==> config.mk <==
export PLATFORM = ihp-sg13g2
export DESIGN_NAME = dcache_controller_flat
export DESIGN_NICKNAME = d
export VERILOG_FILES = /design/src/rtl/dcache_pkg.sv /design/src/rtl/dcache_controller_if.sv /design/src/rtl/dcache_word_merge.sv /design/src/rtl/dcache_controller.sv /design/src/flat_wrapper.sv
export SDC_FILE = /design/constraint.sdc
export NUM_CORES = 1
export LEC_CHECK = 0
export CELL_PAD_IN_SITES_DETAIL_PLACEMENT = 0
export CELL_PAD_IN_SITES_GLOBAL_PLACEMENT = 2
export CORE_AREA = 22 22 392 395
export CTS_CLUSTER_SIZE = 4
export DETAILED_ROUTE_END_ITERATION = 12
export DIE_AREA = 0 0 414 417
export DONT_BUFFER_PORTS = 1
export PLACE_DENSITY_LB_ADDON = 0.1
export SYNTH_ARGS = -nofsm -noshare
export SYNTH_HDL_FRONTEND = slang
export SYNTH_SLANG_ARGS = --single-unit
==> constraint.sdc <==
create_clock -name clk_i -period 1.4 [get_ports clk_i]
set_input_delay 0.07 -clock clk_i [delete_from_list [all_inputs] [get_ports clk_i]]
set_output_delay 0.07 -clock clk_i [all_outputs]
set_load 0.005 [all_outputs]
==> src/rtl/dcache_pkg.sv <==
// Shared types and field positions for the L1 data-cache miss controller.
package dcache_pkg;
   localparam int unsigned TAG_W     = 23;
   localparam int unsigned IDX_W     = 4;
   localparam int unsigned LINE_W    = 256;
   localparam int unsigned OFFSET_W  = 5;
   localparam int unsigned TAGF_W    = TAG_W + 2;
   localparam int unsigned VALID_BIT = 24;
   localparam int unsigned DIRTY_BIT = 23;

   typedef enum logic [2:0] {
      ST_IDLE,
      ST_MISS,
      ST_WRITEBACK,
      ST_READMISS,
      ST_READMISSOK
   } state_e;
endpackage

==> src/rtl/dcache_controller_if.sv <==
// Controller-to-SRAM bus; names are seen from the controller (initiator) side.
interface dcache_controller_if;
   import dcache_pkg::*;

   logic [IDX_W-1:0]  sram_addr_o;
   logic [TAGF_W-1:0] sram_tag_o;
   logic [LINE_W-1:0] sram_data_o;
   logic              sram_enable_o;
   logic              sram_write_o;
   logic [TAGF_W-1:0] sram_tag_i;
   logic [LINE_W-1:0] sram_data_i;
   logic              sram_hit_i;

   modport master (
      output sram_addr_o, sram_tag_o, sram_data_o, sram_enable_o, sram_write_o,
      input  sram_tag_i, sram_data_i, sram_hit_i
   );

   modport slave (
      input  sram_addr_o, sram_tag_o, sram_data_o, sram_enable_o, sram_write_o,
      output sram_tag_i, sram_data_i, sram_hit_i
   );
endinterface

==> src/rtl/dcache_word_merge.sv <==
// Extracts one 32-bit word from a cache line and builds the line with that word replaced.
module dcache_word_merge
   import dcache_pkg::*;
(
   input  logic [LINE_W-1:0] line_i,
   input  logic [2:0]        word_sel_i,
   input  logic [31:0]       word_i,
   output logic [31:0]       word_o,
   output logic [LINE_W-1:0] line_o
);
   logic [7:0] bit_base;

   always_comb begin
      bit_base = {word_sel_i, 5'b0};
      word_o   = line_i[bit_base +: 32];
      line_o   = line_i;
      line_o[bit_base +: 32] = word_i;
   end
endmodule

==> src/rtl/dcache_controller.sv <==
// Miss handler for the 2-way L1 D-cache: stalls the CPU, writes back dirty
// victims, refills lines from memory and merges CPU word writes.
module dcache_controller
   import dcache_pkg::*;
(
   input  logic                clk_i,
   input  logic                rst_i,
   input  logic [31:0]         cpu_addr_i,
   input  logic [31:0]         cpu_data_i,
   input  logic                cpu_MemRead_i,
   input  logic                cpu_MemWrite_i,
   output logic [31:0]         cpu_data_o,
   output logic                cpu_stall_o,
   output logic [31:0]         mem_addr_o,
   output logic [LINE_W-1:0]   mem_data_o,
   output logic                mem_enable_o,
   output logic                mem_write_o,
   input  logic [LINE_W-1:0]   mem_data_i,
   input  logic                mem_ack_i,
   dcache_controller_if.master sram
);
   state_e            state_q, state_d;
   logic [31:0]       mem_addr_q, mem_addr_d;
   logic [LINE_W-1:0] mem_data_q, mem_data_d;
   logic              mem_enable_q, mem_enable_d;
   logic              mem_write_q, mem_write_d;

   logic              req, wr, hit_ok, victim_dirty;
   logic [TAG_W-1:0]  addr_tag;
   logic [IDX_W-1:0]  idx;
   logic [LINE_W-1:0] merged_line;
   logic              addr_lsb_unused;

   assign req             = cpu_MemRead_i | cpu_MemWrite_i;
   assign wr              = cpu_MemWrite_i;
   assign addr_tag        = cpu_addr_i[31:9];
   assign idx             = cpu_addr_i[8:5];
   assign addr_lsb_unused = ^cpu_addr_i[1:0];
   assign victim_dirty    = sram.sram_tag_i[VALID_BIT] & sram.sram_tag_i[DIRTY_BIT];
   assign hit_ok          = sram.sram_hit_i & (state_q == ST_IDLE || state_q == ST_READMISSOK);
   assign cpu_stall_o     = req & ~hit_ok;

   dcache_word_merge u_word_merge (
      .line_i     (sram.sram_data_i),
      .word_sel_i (cpu_addr_i[4:2]),
      .word_i     (cpu_data_i),
      .word_o     (cpu_data_o),
      .line_o     (merged_line)
   );

   always_comb begin
      state_d            = state_q;
      mem_addr_d         = mem_addr_q;
      mem_data_d         = mem_data_q;
      mem_enable_d       = mem_enable_q;
      mem_write_d        = mem_write_q;
      sram.sram_addr_o   = idx;
      sram.sram_enable_o = req;
      sram.sram_write_o  = 1'b0;
      sram.sram_data_o   = merged_line;
      sram.sram_tag_o    = {1'b1, 1'b0, addr_tag};

      unique case (state_q)
         ST_IDLE: begin
            if (req && sram.sram_hit_i) begin
               if (wr) begin
                  sram.sram_write_o = 1'b1;
                  sram.sram_tag_o   = {1'b1, 1'b1, addr_tag};
               end
            end else if (req) begin
               state_d = ST_MISS;
            end
         end
         ST_MISS: begin
            mem_enable_d = 1'b1;
            if (victim_dirty) begin
               mem_write_d = 1'b1;
               mem_addr_d  = {sram.sram_tag_i[TAG_W-1:0], idx, {OFFSET_W{1'b0}}};
               mem_data_d  = sram.sram_data_i;
               state_d     = ST_WRITEBACK;
            end else begin
               mem_write_d = 1'b0;
               mem_addr_d  = {cpu_addr_i[31:OFFSET_W], {OFFSET_W{1'b0}}};
               state_d     = ST_READMISS;
            end
         end
         ST_WRITEBACK: begin
            if (mem_ack_i) begin
               mem_write_d = 1'b0;
               mem_addr_d  = {cpu_addr_i[31:OFFSET_W], {OFFSET_W{1'b0}}};
               state_d     = ST_READMISS;
            end
         end
         ST_READMISS: begin
            if (mem_ack_i) begin
               sram.sram_write_o = 1'b1;
               sram.sram_data_o  = mem_data_i;
               sram.sram_tag_o   = {1'b1, 1'b0, addr_tag};
               mem_enable_d      = 1'b0;
               state_d           = ST_READMISSOK;
            end
         end
         ST_READMISSOK: begin
            // Refilled line now hits; a pending store merges into it and marks it dirty.
            if (req && wr && sram.sram_hit_i) begin
               sram.sram_write_o = 1'b1;
               sram.sram_tag_o   = {1'b1, 1'b1, addr_tag};
            end
            state_d = ST_IDLE;
         end
         default: state_d = ST_IDLE;
      endcase
   end

   always_ff @(posedge clk_i or negedge rst_i) begin
      if (!rst_i) begin
         state_q      <= ST_IDLE;
         mem_addr_q   <= '0;
         mem_data_q   <= '0;
         mem_enable_q <= 1'b0;
         mem_write_q  <= 1'b0;
      end else begin
         state_q      <= state_d;
         mem_addr_q   <= mem_addr_d;
         mem_data_q   <= mem_data_d;
         mem_enable_q <= mem_enable_d;
         mem_write_q  <= mem_write_d;
      end
   end

   assign mem_addr_o   = mem_addr_q;
   assign mem_data_o   = mem_data_q;
   assign mem_enable_o = mem_enable_q;
   assign mem_write_o  = mem_write_q;
endmodule

==> src/flat_wrapper.sv <==
// flat-port wrapper written by rule: the top's interface ports become plain ports
module dcache_controller_flat import dcache_pkg::*;
  (clk_i, rst_i, cpu_addr_i, cpu_data_i, cpu_MemRead_i, cpu_MemWrite_i, cpu_data_o, cpu_stall_o, mem_addr_o, mem_data_o, mem_enable_o, mem_write_o, mem_data_i, mem_ack_i, sram_sram_addr_o, sram_sram_tag_o, sram_sram_data_o, sram_sram_enable_o, sram_sram_write_o, sram_sram_tag_i, sram_sram_data_i, sram_sram_hit_i);
  dcache_controller_if sram_i ();
  input  logic clk_i;
  input  logic rst_i;
  input  logic [31:0] cpu_addr_i;
  input  logic [31:0] cpu_data_i;
  input  logic cpu_MemRead_i;
  input  logic cpu_MemWrite_i;
  output logic [31:0] cpu_data_o;
  output logic cpu_stall_o;
  output logic [31:0] mem_addr_o;
  output logic [LINE_W-1:0] mem_data_o;
  output logic mem_enable_o;
  output logic mem_write_o;
  input  logic [LINE_W-1:0] mem_data_i;
  input  logic mem_ack_i;
  output wire logic [$bits(sram_i.sram_addr_o)-1:0] sram_sram_addr_o;
  output wire logic [$bits(sram_i.sram_tag_o)-1:0] sram_sram_tag_o;
  output wire logic [$bits(sram_i.sram_data_o)-1:0] sram_sram_data_o;
  output wire logic [$bits(sram_i.sram_enable_o)-1:0] sram_sram_enable_o;
  output wire logic [$bits(sram_i.sram_write_o)-1:0] sram_sram_write_o;
  input wire logic [$bits(sram_i.sram_tag_i)-1:0] sram_sram_tag_i;
  input wire logic [$bits(sram_i.sram_data_i)-1:0] sram_sram_data_i;
  input wire logic [$bits(sram_i.sram_hit_i)-1:0] sram_sram_hit_i;
  assign sram_sram_addr_o = sram_i.sram_addr_o;
  assign sram_sram_tag_o = sram_i.sram_tag_o;
  assign sram_sram_data_o = sram_i.sram_data_o;
  assign sram_sram_enable_o = sram_i.sram_enable_o;
  assign sram_sram_write_o = sram_i.sram_write_o;
  assign sram_i.sram_tag_i = sram_sram_tag_i;
  assign sram_i.sram_data_i = sram_sram_data_i;
  assign sram_i.sram_hit_i = sram_sram_hit_i;
  dcache_controller u_core (.clk_i(clk_i), .rst_i(rst_i), .cpu_addr_i(cpu_addr_i), .cpu_data_i(cpu_data_i), .cpu_MemRead_i(cpu_MemRead_i), .cpu_MemWrite_i(cpu_MemWrite_i), .cpu_data_o(cpu_data_o), .cpu_stall_o(cpu_stall_o), .mem_addr_o(mem_addr_o), .mem_data_o(mem_data_o), .mem_enable_o(mem_enable_o), .mem_write_o(mem_write_o), .mem_data_i(mem_data_i), .mem_ack_i(mem_ack_i), .sram(sram_i));
endmodule
# Word level (Yosys, flattened, before mapping)
# Cells that the tools add are included.
word_totals:
  regBits: 293
  output_inout_bits: 610
  elab_cells: 58
classes:
  add_sub_neg: 1
  n_eq_ne: 8
  n_shift: 3
  n_mux: 25
  bitwise: 5
  n_reduce_logical: 11
op_table:
  columns: ["op", "n"]
  rows:
  - ["two-way mux 256 bit", 2]
  - ["bitwise mux 256 bit", 1]
  - ["variable shift 32 x 10 -> 256 bit, first input constant", 1]
  - ["indexed part select 256 x 9 -> 32 bit", 1]
  - ["indexed part select 32 x 10 -> 256 bit", 1]
  - ["two-way mux 32 bit", 2]
  - ["one-hot mux 32 bit (2 select lines)", 1]
  - ["one-hot mux 25 bit (2 select lines)", 1]
  - ["two-way mux 24 bit", 2]
  - ["two-way mux 25 bit", 1]
  - ["two-way mux 3 bit", 4]
  - ["one-hot mux 3 bit (4 select lines)", 1]
  - ["negator 8 -> 10 bit", 1]
  - ["two-way mux 1 bit", 7]
  - ["== test 3 x 2 -> 1 bit, second input constant", 2]
  - ["inequality test 2 bit, second input constant", 3]
  - ["AND reduction 2 bit", 3]
  - ["one-hot mux 1 bit (2 select lines)", 2]
  - ["AND reduction 4 bit", 1]
  - ["nonzero test 2 bit", 2]
  - ["AND 1 bit", 3]
  - ["== test 3 x 1 -> 1 bit, second input constant", 1]
  - ["== test 3 bit, second input constant", 1]
  - ["logical AND 1 bit", 3]
  - ["other kinds (6)", 6]

# Longest topological paths before layout
# Gate-level depths: netlist of the first run.
logic_depth:
  ltp_word: 5
  depth_mapped: 10
  depth_no_buf: 5

# Modules after synthesis
# From an unflattened synthesis of the first run, not the netlist that was laid out.
hier_totals:
  hier_cells: 1663
  area_unflattened_um2: 36346.1
by_module_without_submodules:
  columns: ["mod", "instances", "cells_per_inst", "area_per_inst_um2", "seq_area_each_um2"]
  rows:
  - ["dcache_controller", 1, 978, 26914.8, 14108.8]
  - ["dcache_word_merge", 1, 685, 9431.3, 0.0]

# Worst setup path after synthesis of the first run
# No wires, ideal clock.
synth_timing:
  path_type: "register -> register"
  startpoint: "register u_core.state_q[2]"
  endpoint: "register u_core.mem_data_q[124], in the netlist u_core.mem_data_o[124]"
  setup_ns: 0.122
  arrival_time_ns: 0.924
  required_ns: 1.278
  slack_ns: 0.355
  path_stages_with_launch: 8
  path_buffers: 4
  synth_period_minus_slack_ns: 1.045
  path_cell_list: "dfrbpq_1 buf_4 nand2b_2 nor3_2 buf_4 buf_8 buf_8 mux2_1"
synth_via:
  elab_chain_len: 2
synth_lines:
  columns: ["item", "line_no", "rtl"]
  rows:
  - ["from (decl)", "dcache_controller.sv:22", "state_e state_q, state_d;"]
  - ["from (signal assigned)", "dcache_controller.sv:123", "state_q <= state_d;"]
  - ["== test 3 x 1 -> 1 bit", "dcache_controller.sv:63", "unique case (state_q)"]
  - ["AND reduction 2 bit (no source line)", null, null]
  - ["to (signal assigned)", "dcache_controller.sv:125", "mem_data_q <= mem_data_d;"]
  - ["to (decl)", "dcache_controller.sv:24", "logic [LINE_W-1:0] mem_data_q, mem_data_d;"]
# Every way passes these cells.
# A chain may end at the register's enable or synchronous reset.

# Worst setup path in the final report of the first run
layout_timing:
  startpoint: "register u_core.state_q[2]"
  endpoint: "output sram_sram_data_o[47]"
layout_via:
  elab_chain_len: 2
layout_lines:
  columns: ["item", "line_no", "rtl"]
  rows:
  - ["== test 3 x 2 -> 1 bit", "dcache_controller.sv:63", null]
  - ["two-way mux 256 bit", "dcache_controller.sv:63", null]
  - ["to (decl)", "flat_wrapper.sv:21", "output wire logic [$bits(sram_i.sram_data_o)-1:0] sram_sram_data_o;"]
# Every way passes these cells.

==> results of run 1 <==
-- sequential cells by signal, indices dropped and copies added (netlist names) --
| signal | flops |
|---|---|
| u_core.mem_write_o | 1 |
| u_core.state_q | 3 |
| u_core.mem_data_o | 256 |
| u_core.mem_enable_o | 1 |
| u_core.mem_addr_o | 27 |
-- final cells by class --
class / count / area share
sequential: 288 / 0.2872
clock buffer: 97 / 0.08957
multi-input combinational: 1273 / 0.3753
timing repair buffer: 617 / 0.2455
tie: 6 / 0.0008865
inverter: 5 / 0.001440
-- cells by family after synthesis --
kind of cell	synth area share
muxes	0.3445
and+or+nand+nor	0.08379
AOI/OAI and AO/OA	0.08519
DFF	0.4032
buffers and inverters	0.08291
other	0.0004148
-- what timing repair did --
action / in CTS / in global routing
hold buffers: 313 / 0
hold endpoints to repair: 287 / 0
endpoints found under the setup margin: 271 / 429
pin swaps: 138 / 30
resized for setup: 328 / 113
setup buffers: 32 / 40
-- critical path: stages (launching register included) --
cell and delay (ps):
dfrbpq_1 180, nand2b_2 110, or2_2 180, buf_8 110, buf_4 80, buf_16 80
buf_16 70, buf_16 70, buf_16 80, mux2_1 160
-- per-stage QoR --
step	cell area [um^2]	hold slack [ps]	utilization	worst slack, ps
after floorplan	35020	167.0	-	354.5
after global placement	35070	140.0	0.2561	-46.15
after detailed placement	35090	140.0	0.2563	-297.9
after CTS	47980	2.045	0.3504	-208.4
after global routing	49120	49.22	0.3588	-283.8
final	49120	-97.20	0.3588	-117.1
-- synthesized netlist by cell type --
cell type / number / area share
a21oi_1: 163 / 0.042
a221oi_1: 1 / 0.00041
and2_1: 130 / 0.034
and3_1: 4 / 0.0015
buf_1: 76 / 0.016
buf_16: 1 / 0.0013
buf_2: 53 / 0.014
buf_4: 47 / 0.019
buf_8: 47 / 0.032
dfrbpq_1: 288 / 0.40
inv_1: 2 / 0.00031
inv_2: 3 / 0.00062
mux2_1: 530 / 0.27
mux4_1: 64 / 0.070
nand2_1: 162 / 0.034
nand2b_1: 4 / 0.0010
nand2b_2: 1 / 0.00041
nand3_1: 2 / 0.00052
nand3b_1: 4 / 0.0015
nor2_1: 2 / 0.00041
nor2b_1: 34 / 0.0088
nor3_1: 4 / 0.0010
nor3_2: 1 / 0.00047
o21ai_1: 164 / 0.043
or2_1: 2 / 0.00052
or3_1: 1 / 0.00036
tiehi: 1 / 0.00021
tielo: 1 / 0.00021
-- power breakdown --
| part | internal [mW] | switching, mW |
|---|---|---|
| registers | 16.8 | 3.30 |
| logic | 7.72 | 4.14 |
| clock network | 10.0 | 3.71 |
| total | 34.5 | 11.1 |
-- layer usage --
layer,global-route usage,vias up,share of wire
Metal5,0.0002549,-,0.00074
Metal4,0.001786,4,0.022
Metal3,0.2046,434,0.48
Metal2,0.2735,8794,0.50
Metal1,-,7625,-
-- path summary, 6_finish.rpt --
kind / cells past startpoint / end
max in group asynchronous: 0 / u_core.mem_data_o[72]
min in group clk_i: 3 / u_core.state_q[0]
hold reg to reg: 1 / u_core.mem_addr_o[21]
hold / removal: 0 / u_core.mem_data_o[25]
setup reg to reg: 7 / u_core.mem_addr_o[10]
setup / recovery: 9 / sram_sram_data_o[47]
-- cell usage in the layout (no fill, tap or decap) --
cell             n
mux2_2           8
buf_1           68
nand3b_1         4
a21oi_2          1
nand3_1          2
inv_8            1
buf_2           63
inv_1            2
buf_16         190
nand2b_1         4
mux2_1         522
a21oi_1        162
inv_16           1
nand2_2        119
and3_1           4
nor2_1           2
or2_1            1
buf_8           56
nand2b_2         1
tiehi            1
nor3_2           3
or2_2            1
buf_4           25
a221oi_1         1
o21ai_1        164
nand2_1         43
nor3_1           2
mux4_1          64
or3_1            1
and2_1         130
nor2b_1         34
inv_2            1
dfrbpq_1       287
dfrbpq_2         1
dlygate4sd3_1  312
tielo            5
==> impl_metrics.ini, run 1 <==
[status]
status = finished, violations left
violations = negative hold slack, max-fanout violations, negative setup slack

[global_routing]
grt.overflow.total = 0
grt_pass1_vias = 17490
grt_usage = 0.1184
antenna_found_initial = 0
grt_pass1_wl_um = 209300
grt_max_degree = 289

[place]
dp_hpwl_um = 126400
globalplace.congestion = 0.6630
numPortBuffers = 0
dp_cells = 1814

[timing]
fmax_mhz = 659.2
timing.final.ws_setup_ps = -117.1
fanout_violations = 1
tns_ps = -9414
fin_worst_skew_ps = 5.778
fin_crit_sh = 1.084
hold_ws_ps = -97.20
finalSetupViolations = 176
rsz0062_at_grt = yes
drv_slew = 0
finalHoldViolations = 14
worstMarginPinSlew_ps = 596.6
period_needed_ps = 1517
maxSlewHeadroom = 0.7620

[synthesis]
syn_area_per_cell_um2 = 19.53
syn-cell-area_um2 = 34990
synth_cell_type_count = 28
ys_warn_count = 1
syn_inst = 1792
synth-seq-cells = 288
ys_seq_area_frac = 0.4032

[cts]
clockBufferDepth = 3
cts_buffers = 89
cts_num_sinks = 288
htree_levels = 4
insertion_delay_ps = 330
clk_pin_slew_worst_paths_ps = 20
cts_tree = built
root_buffer = buf_16

[routing]
drt_first_pass_iters = 4
routed_wl_um = 164500
drt-initial-drc-count = 1164
metal2_length_um = 82140
drc = 0
num_vias = 16860
route.metal3.wl_um = 78740
avgRoutedWirePerCell_um = 71.98
wl_metal4_um = 3552
ant_nets = 0
vias_per_cell = 7.374

[floorplan]
die_w_um = 414
start_util = 0.2556
rows = 98
dieArea_um2 = 172600
die_h_um = 417
core_um2 = 136900
ioPinCount = 1217
nWellTaps = 0

[worst_setup_path]
crit_fanout = 8
rr_startpoint = u_core.state_q[2]
timing.reg2reg.setup_slack_ps = -10
crit_required_ps = 1330
critPathKind = flip-flop to output port
critPathArrivalTime_ps = 1450
endpoint_kind = output port
crit_start = u_core.state_q[2]
startpoint_type = flip-flop

[finish]
layout-drive-gt1-share = 0.2060
layout.nets = 2887
fillers = 8392
antenna_cells = 0
multi_input_area_um2 = 18440
area.sequential_um2 = 14110
synthToLayoutAreaGrowth_pct = 40.38
stdcell_count = 2286

[power]
power_mw = 45.66
p_per_area_nw_per_um2 = 929.4
ir_drop_mv = 14.59
p_leak_nw = 6031

[min_path]
hold_path.class = primary input to async pin

[flow_run]
cap_violations = 0
Power figures use the tool's default switching activity.
==> run 2, diff against run 1 <==
--- a/config.mk
+++ b/config.mk
@@ -5,12 +5,10 @@
 export SDC_FILE = /design/constraint.sdc
 export NUM_CORES = 1
 export LEC_CHECK = 0
-export CELL_PAD_IN_SITES_DETAIL_PLACEMENT = 0
-export CELL_PAD_IN_SITES_GLOBAL_PLACEMENT = 2
-export CORE_AREA = 22 22 392 395
+export CORE_AREA = 22 22 394 397
 export CTS_CLUSTER_SIZE = 4
 export DETAILED_ROUTE_END_ITERATION = 12
-export DIE_AREA = 0 0 414 417
+export DIE_AREA = 0 0 416 419
 export DONT_BUFFER_PORTS = 1
 export PLACE_DENSITY_LB_ADDON = 0.1
 export SYNTH_ARGS = -nofsm -noshare
==> run 2 against run 1 <==
Against the previous run: the flow still finishes with violations (negative hold slack, max-fanout violations, negative setup slack); core utilization shrank 1.1 points; cell area down 1.6%; sequential cell count is the same; worst setup slack got worse by 61 ps; largest power group unchanged; final cell count grew 0.48%; power decreased by 1.2%; critical path type unchanged; global-route usage shrank 0.39 points; die area increased by 0.97%.
==> impl_metrics.ini, run 2 (same netlist as run 1, synthesis figures left out) <==
[routing]
drt-initial-drc-count = 1222
drc = 0
num_vias = 17190
avgRoutedWirePerCell_um = 70.37
vias_per_cell = 7.483
wl_metal4_um = 5169
drt_first_pass_iters = 5
ant_nets = 0
routed_wl_um = 161600
metal2_length_um = 79550
routed.top_layer = Metal5
route.metal3.wl_um = 76420

[global_routing]
grt_usage = 0.1145
grt.overflow.total = 0
grt_pass1_vias = 17210
grt_max_degree = 282
antenna_found_initial = 6
grt_pass1_wl_um = 205800

[floorplan]
core_um2 = 139000
dieArea_um2 = 174300
start_util = 0.2517
rows = 99
die_w_um = 416
die_h_um = 419
ioPinCount = 1217
nWellTaps = 0

[worst_setup_path]
crit_required_ps = 1330
crit_path_cell_trace = nand2b_2 > or2_1 > buf_8 > buf_16 > inv_8 > buf_16 > buf_2 > buf_8 > nand2_2 > o21ai_1 > buf_2 > buf_8
critPathKind = flip-flop to output port
worst-path-buf-inv = 8
cpMostUsedCell = buf_8
slowest_stage = dfrbpq_1
startpoint_type = flip-flop
cp_top_family = buffers and inverters
endpoint_kind = output port
critPathArrivalTime_ps = 1510
crit_path_max_incr_delay_ps = 170
crit_fanout = 7

[timing]
tns_ps = -18540
fin_crit_sh = 1.127
fin_worst_skew_ps = 33.18
worstMarginPinSlew_ps = 465.2
hold_ws_ps = -93.91
fmax_mhz = 633.7
rsz0062_at_grt = yes
drv_slew = 0
fanout_violations = 1
period_needed_ps = 1578
timing.final.ws_setup_ps = -178.2
finalHoldViolations = 24
finalSetupViolations = 218
maxSlewHeadroom = 0.8145

[cts]
cts_buffers = 89
root_buffer = buf_16
cts_tree = built
insertion_delay_ps = 350
htree_levels = 4
clk_pin_slew_worst_paths_ps = 20
clockBufferDepth = 3
cts_num_sinks = 288

[finish]
largest_reg_flops = 256
layout-drive-gt1-share = 0.1812
final_cell_mix = mux2_1, dlygate4sd3_1, dfrbpq_1
final_util = 0.3478
stdcell_count = 2297
synthToLayoutAreaGrowth_pct = 38.20
final_common_cell = mux2_1
layout.nets = 2891

[place]
globalplace.congestion = 0.6801
numPortBuffers = 0
dp_hpwl_um = 123800
dp_cells = 1827

[status]
violations = negative hold slack, max-fanout violations, negative setup slack
status = finished, violations left

[min_path]
hold_path.class = primary input to async pin

[power]
pwr-share-clk = 0.305
internal_power_mw = 34.17
combPwrFrac = 0.254
p_leak_nw = 6195
ir_drop_mv = 12.57
seq_power_share = 0.442
p_sw_frac = 0.2420
p_sw_mw = 10.91
p_per_area_nw_per_um2 = 932.4

[flow_run]
cap_violations = 0
-- run 2: cell types whose count changed in the layout (fill, tap and decap cells not counted), moves of 2 or more --
cell           delta
antennanp         +7
buf_1            +26
buf_16           -18
buf_2             -8
buf_4             +2
dlygate4sd3_1     +3
mux2_1            -7
mux2_2            +7
nand2_1          +34
nand2_2          -34
-- run 2: final timing paths --
path                                 startpoint                     to  slack (ps)  cells past startpoint
hold / removal                            rst_i  u_core.mem_data_o[71]         -90                      0
setup / recovery              u_core.state_q[2]   sram_sram_data_o[97]        -180                     12
setup reg to reg              u_core.state_q[2]  u_core.mem_data_o[91]          40                      8
min in group clk_i               cpu_addr_i[10]     sram_sram_tag_o[1]         140                      0
max in group asynchronous                 rst_i  u_core.mem_data_o[70]         940                      1
hold reg to reg            u_core.mem_addr_o[7]   u_core.mem_addr_o[7]         330                      1
-- run 2: layout make-up --
class	count	area, um^2
multi-input combinational	1273	18310
fill	8567	90670
antenna	7	38.10
clock buffer	97	4400
tie	6	43.55
sequential	288	14110
timing repair buffer	621	11420
inverter	5	43.55
-- run 2: power by group through the flow --
stage	clock, mW	sequential (mW)	combinational, mW
after floorplan	0	17.9	6.55
after global placement	0	20.2	8.34
after detailed placement	0	20.0	8.42
after CTS	13.8	20.0	10.1
after global routing	14.3	20.3	12.1
final	13.7	19.9	11.4
-- run 2: worst reg2reg max path, stage delays in order, from the launching register on --
cell and delay [ps]:
dfrbpq_1 170, nand2b_2 100, buf_1 60, buf_1 80, nor3_2 170, buf_8 140
buf_8 100, buf_1 180, mux2_1 200
-- run 2: stage by stage --
stage,setup slack (ps),area [um^2],total power [mW]
final,-178.2,48360,45.09
after global routing,-461.4,48360,46.70
after global placement,-69.53,35610,28.53
after detailed placement,-118.6,35650,28.44
after floorplan,354.5,35020,24.47
after CTS,-260.8,46570,43.98
-- run 2: per-layer routing --
layer   global-route usage  up-vias
Metal1                   -     7637
Metal2              0.2666     8824
Metal3              0.1943      681
Metal4            0.002580       47
Metal5           0.0006827        -
-- run 2: repair_timing --
item,CTS,global route
hold endpoints to repair,294,1
cloned,0,0
setup endpoints to repair,235,473
hold buffers,314,1
gates resized for setup,145,173
setup buffers,24,39
pin swaps,77,80
==> run 3, diff against run 2 <==
--- a/config.mk
+++ b/config.mk
@@ -5,12 +5,13 @@
 export SDC_FILE = /design/constraint.sdc
 export NUM_CORES = 1
 export LEC_CHECK = 0
-export CORE_AREA = 22 22 394 397
+export CORE_AREA = 22 22 390 393
 export CTS_CLUSTER_SIZE = 4
 export DETAILED_ROUTE_END_ITERATION = 12
-export DIE_AREA = 0 0 416 419
+export DIE_AREA = 0 0 412 415
 export DONT_BUFFER_PORTS = 1
 export PLACE_DENSITY_LB_ADDON = 0.1
 export SYNTH_ARGS = -nofsm -noshare
 export SYNTH_HDL_FRONTEND = slang
+export SYNTH_HIERARCHICAL = 1
 export SYNTH_SLANG_ARGS = --single-unit
==> run 3 against run 2 <==
Against the previous run: the flow still finishes with violations (negative hold slack, max-fanout violations, negative setup slack); final cell count is 7.4% lower; sequential share of layout area rose by 1.0 points; clock skew is 2.4 ps higher; maximum frequency down 9.4%; core utilization decreased by 0.14 points; register-to-register slack worse by 100 ps; routed wire length shrank 0.44%; combinational power decreased by 19%; cell area fell by 3.4%; via count shrank 6.4%; clock-buffer cell count did not move; hold slack gained 7.5 ps; critical path type unchanged; critical endpoint is now sram_sram_data_o[172]; highest routed layer unchanged.
==> impl_metrics.ini, run 3 <==
[place]
dp_hpwl_um = 122300
dp_cells = 1674
numPortBuffers = 0
globalplace.congestion = 0.7048

[worst_setup_path]
crit_required_ps = 1330
critPathArrivalTime_ps = 1670
r2r_cells = 10
rr_startpoint = u_core/state_q[2]
crit_start = u_core/state_q[2]
timing.reg2reg.setup_slack_ps = -60
crit_fanout = 7
critPathKind = flip-flop to output port
endpoint_kind = output port
cp-endpoint = sram_sram_data_o[172]
startpoint_type = flip-flop
r2r-end = u_core/mem_data_o[171]

[global_routing]
grt_pass1_vias = 16800
grt.overflow.total = 0
grt_usage = 0.1172
antenna_found_initial = 7
grt_pass1_wl_um = 205400
grt_max_degree = 284

[routing]
num_vias = 16090
drc = 0
vias_per_cell = 7.567
avgRoutedWirePerCell_um = 75.66
routed_wl_um = 160900
drt_first_pass_iters = 5
drt-initial-drc-count = 1019
ant_nets = 0

[timing]
timing.final.ws_setup_ps = -342.1
drv_slew = 0
finalSetupViolations = 290
fin_worst_skew_ps = 35.55
fin_crit_sh = 1.244
fmax_mhz = 574.0
period_needed_ps = 1742
finalHoldViolations = 14
rsz0062_at_grt = yes
worstMarginPinSlew_ps = 527.5
hold_ws_ps = -86.41
maxSlewHeadroom = 0.7896
fanout_violations = 1

[floorplan]
ioPinCount = 1217
nWellTaps = 0
dieArea_um2 = 171000
die_w_um = 412
start_util = 0.2696
die_h_um = 415
core_um2 = 134800
rows = 97

[synthesis]
synth_comb_area_leader = multiplexers
synth-compound-area-share = 0.01777
syn_area_per_cell_um2 = 21.86
yosys-top-cells-count = mux2_1, dfrbpq_1, nor2_1
synth_top_cell_by_area = mux2_1
synthSimpleGateAreaFrac = 0.05711
synth_most_common_cell = mux2_1
syn-cell-area_um2 = 36350
synth-seq-cells = 288
ys_warn_count = 5
synth_cell_type_count = 31
synth_xor_xnor_area_share = 0.0003994
syn_inst = 1663
ys_seq_area_frac = 0.3882
synthMuxAreaShare = 0.4410
synth_top_area_frac = 0.4263
synth_area_leaders = mux2_1, dfrbpq_1, buf_16, buf_8, nor2_1
synth_ff_type = dfrbpq_1

[finish]
stdcell_count = 2127
synthToLayoutAreaGrowth_pct = 28.51
layout.nets = 2725
final_cell_mix = mux2_1, dlygate4sd3_1, dfrbpq_1
largest_reg_flops = 256
final_common_cell = mux2_1
layout-drive-gt1-share = 0.1450

[power]
ir_drop_mv = 9.770
p_per_area_nw_per_um2 = 915.3
power_mw = 42.75
p_leak_nw = 6000

[cts]
insertion_delay_ps = 350
cts_buffers = 89
clockBufferDepth = 3
root_buffer = buf_16
cts_tree = built
cts_num_sinks = 288
htree_levels = 4
clk_pin_slew_worst_paths_ps = 20

[min_path]
hold_path.class = primary input to async pin

[flow_run]
cap_violations = 0

[status]
status = finished, violations left
violations = negative hold slack, max-fanout violations, negative setup slack
-- run 3: cell count changes after synthesis, moves of 30 or more --
cell     change
nor3_1      +30
nor2_1      +98
and2_1     -129
nand2_1    -160
o21ai_1    -116
mux2_1     +324
a21oi_1    -143
buf_2       -30
mux4_1      -50
-- run 3: how the worst min path moves through the flow --
stage | startpoint | to | slack (ps) | depth (start not counted)
6_report | rst_i | u_core/mem_data_o[10] | -90 | 0
5_1_grt | mem_ack_i | u_core/mem_addr_o[17] | 0.3 | 4
4_1_cts | mem_ack_i | u_core/state_q[2] | -190 | 2
3_5_place_dp | cpu_addr_i[5] | sram_sram_addr_o[0] | 140 | 0
3_3_place_gp | cpu_addr_i[29] | sram_sram_tag_o[20] | 140 | 0
2_1_floorplan | rst_i | u_core/mem_addr_o[10] | 170 | 0
-- run 3: final cells by class --
class                      count  area, um^2
fill                        8234       88100
timing repair buffer         555        9304
inverter                       4       21.77
antenna                        3       16.33
tie                            6       43.55
clock buffer                  97        4400
sequential                   288       14110
multi-input combinational   1174       18820
-- run 3: cells by family (layout without fill, tap and decap cells) --
| family | count (synthesis) | count (layout) |
|---|---|---|
| mux | 868 | 868 |
| flops | 288 | 288 |
| simple gates | 235 | 235 |
| buf+inv | 199 | 656 |
| compound gates | 70 | 70 |
| other cells | 2 | 9 |
| xor+xnor | 1 | 1 |
-- run 3: critical path: stages (launching register included) --
cell	delay [ps]
dfrbpq_1	170
nand2b_2	110
nor2_2	100
buf_8	110
buf_16	70
buf_16	60
buf_16	60
buf_16	60
buf_16	60
buf_16	60
buf_1	130
buf_16	110
mux2_2	210
-- run 3: per-layer routing --
metal,wire length [um],track usage,up-vias
Metal5,224,0,-
Metal4,3434,0.002217,30
Metal3,76350,0.2011,458
Metal2,80920,0.2723,8481
Metal1,-,-,7125
-- run 3: per-stage QoR --
stage	hold slack, ps	setup slack [ps]	util	area, um^2	setup TNS, ps
4_1_cts	-185.7	-432.7	0.3420	46110	-70150
3_3_place_gp	140.0	-200.9	0.2643	35640	-8812
5_1_grt	0.2583	-559.3	0.3464	46690	-132790
2_1_floorplan	167.0	355.2	-	36380	0
6_report	-86.41	-342.1	0.3465	46710	-53880
3_5_place_dp	140.0	-204.5	0.2644	35650	-11370
-- run 3: what timing repair did --
| action | 4_1_cts | 5_1_grt |
|---|---|---|
| gates resized for setup | 121 | 45 |
| hold buffers | 312 | 1 |
| endpoints found under the setup margin | 267 | 440 |
| setup buffers | 21 | 22 |
| endpoints found under the hold margin | 293 | 1 |
| pin swaps | 3 | 0 |
-- run 3: where the power goes --
part / total [mW] / internal [mW] / switching (mW)
combinational: 9.21 / 6.16 / 3.05
clock: 13.7 / 10.0 / 3.73
sequential: 19.8 / 16.7 / 3.11
total: 42.8 / 32.9 / 9.88
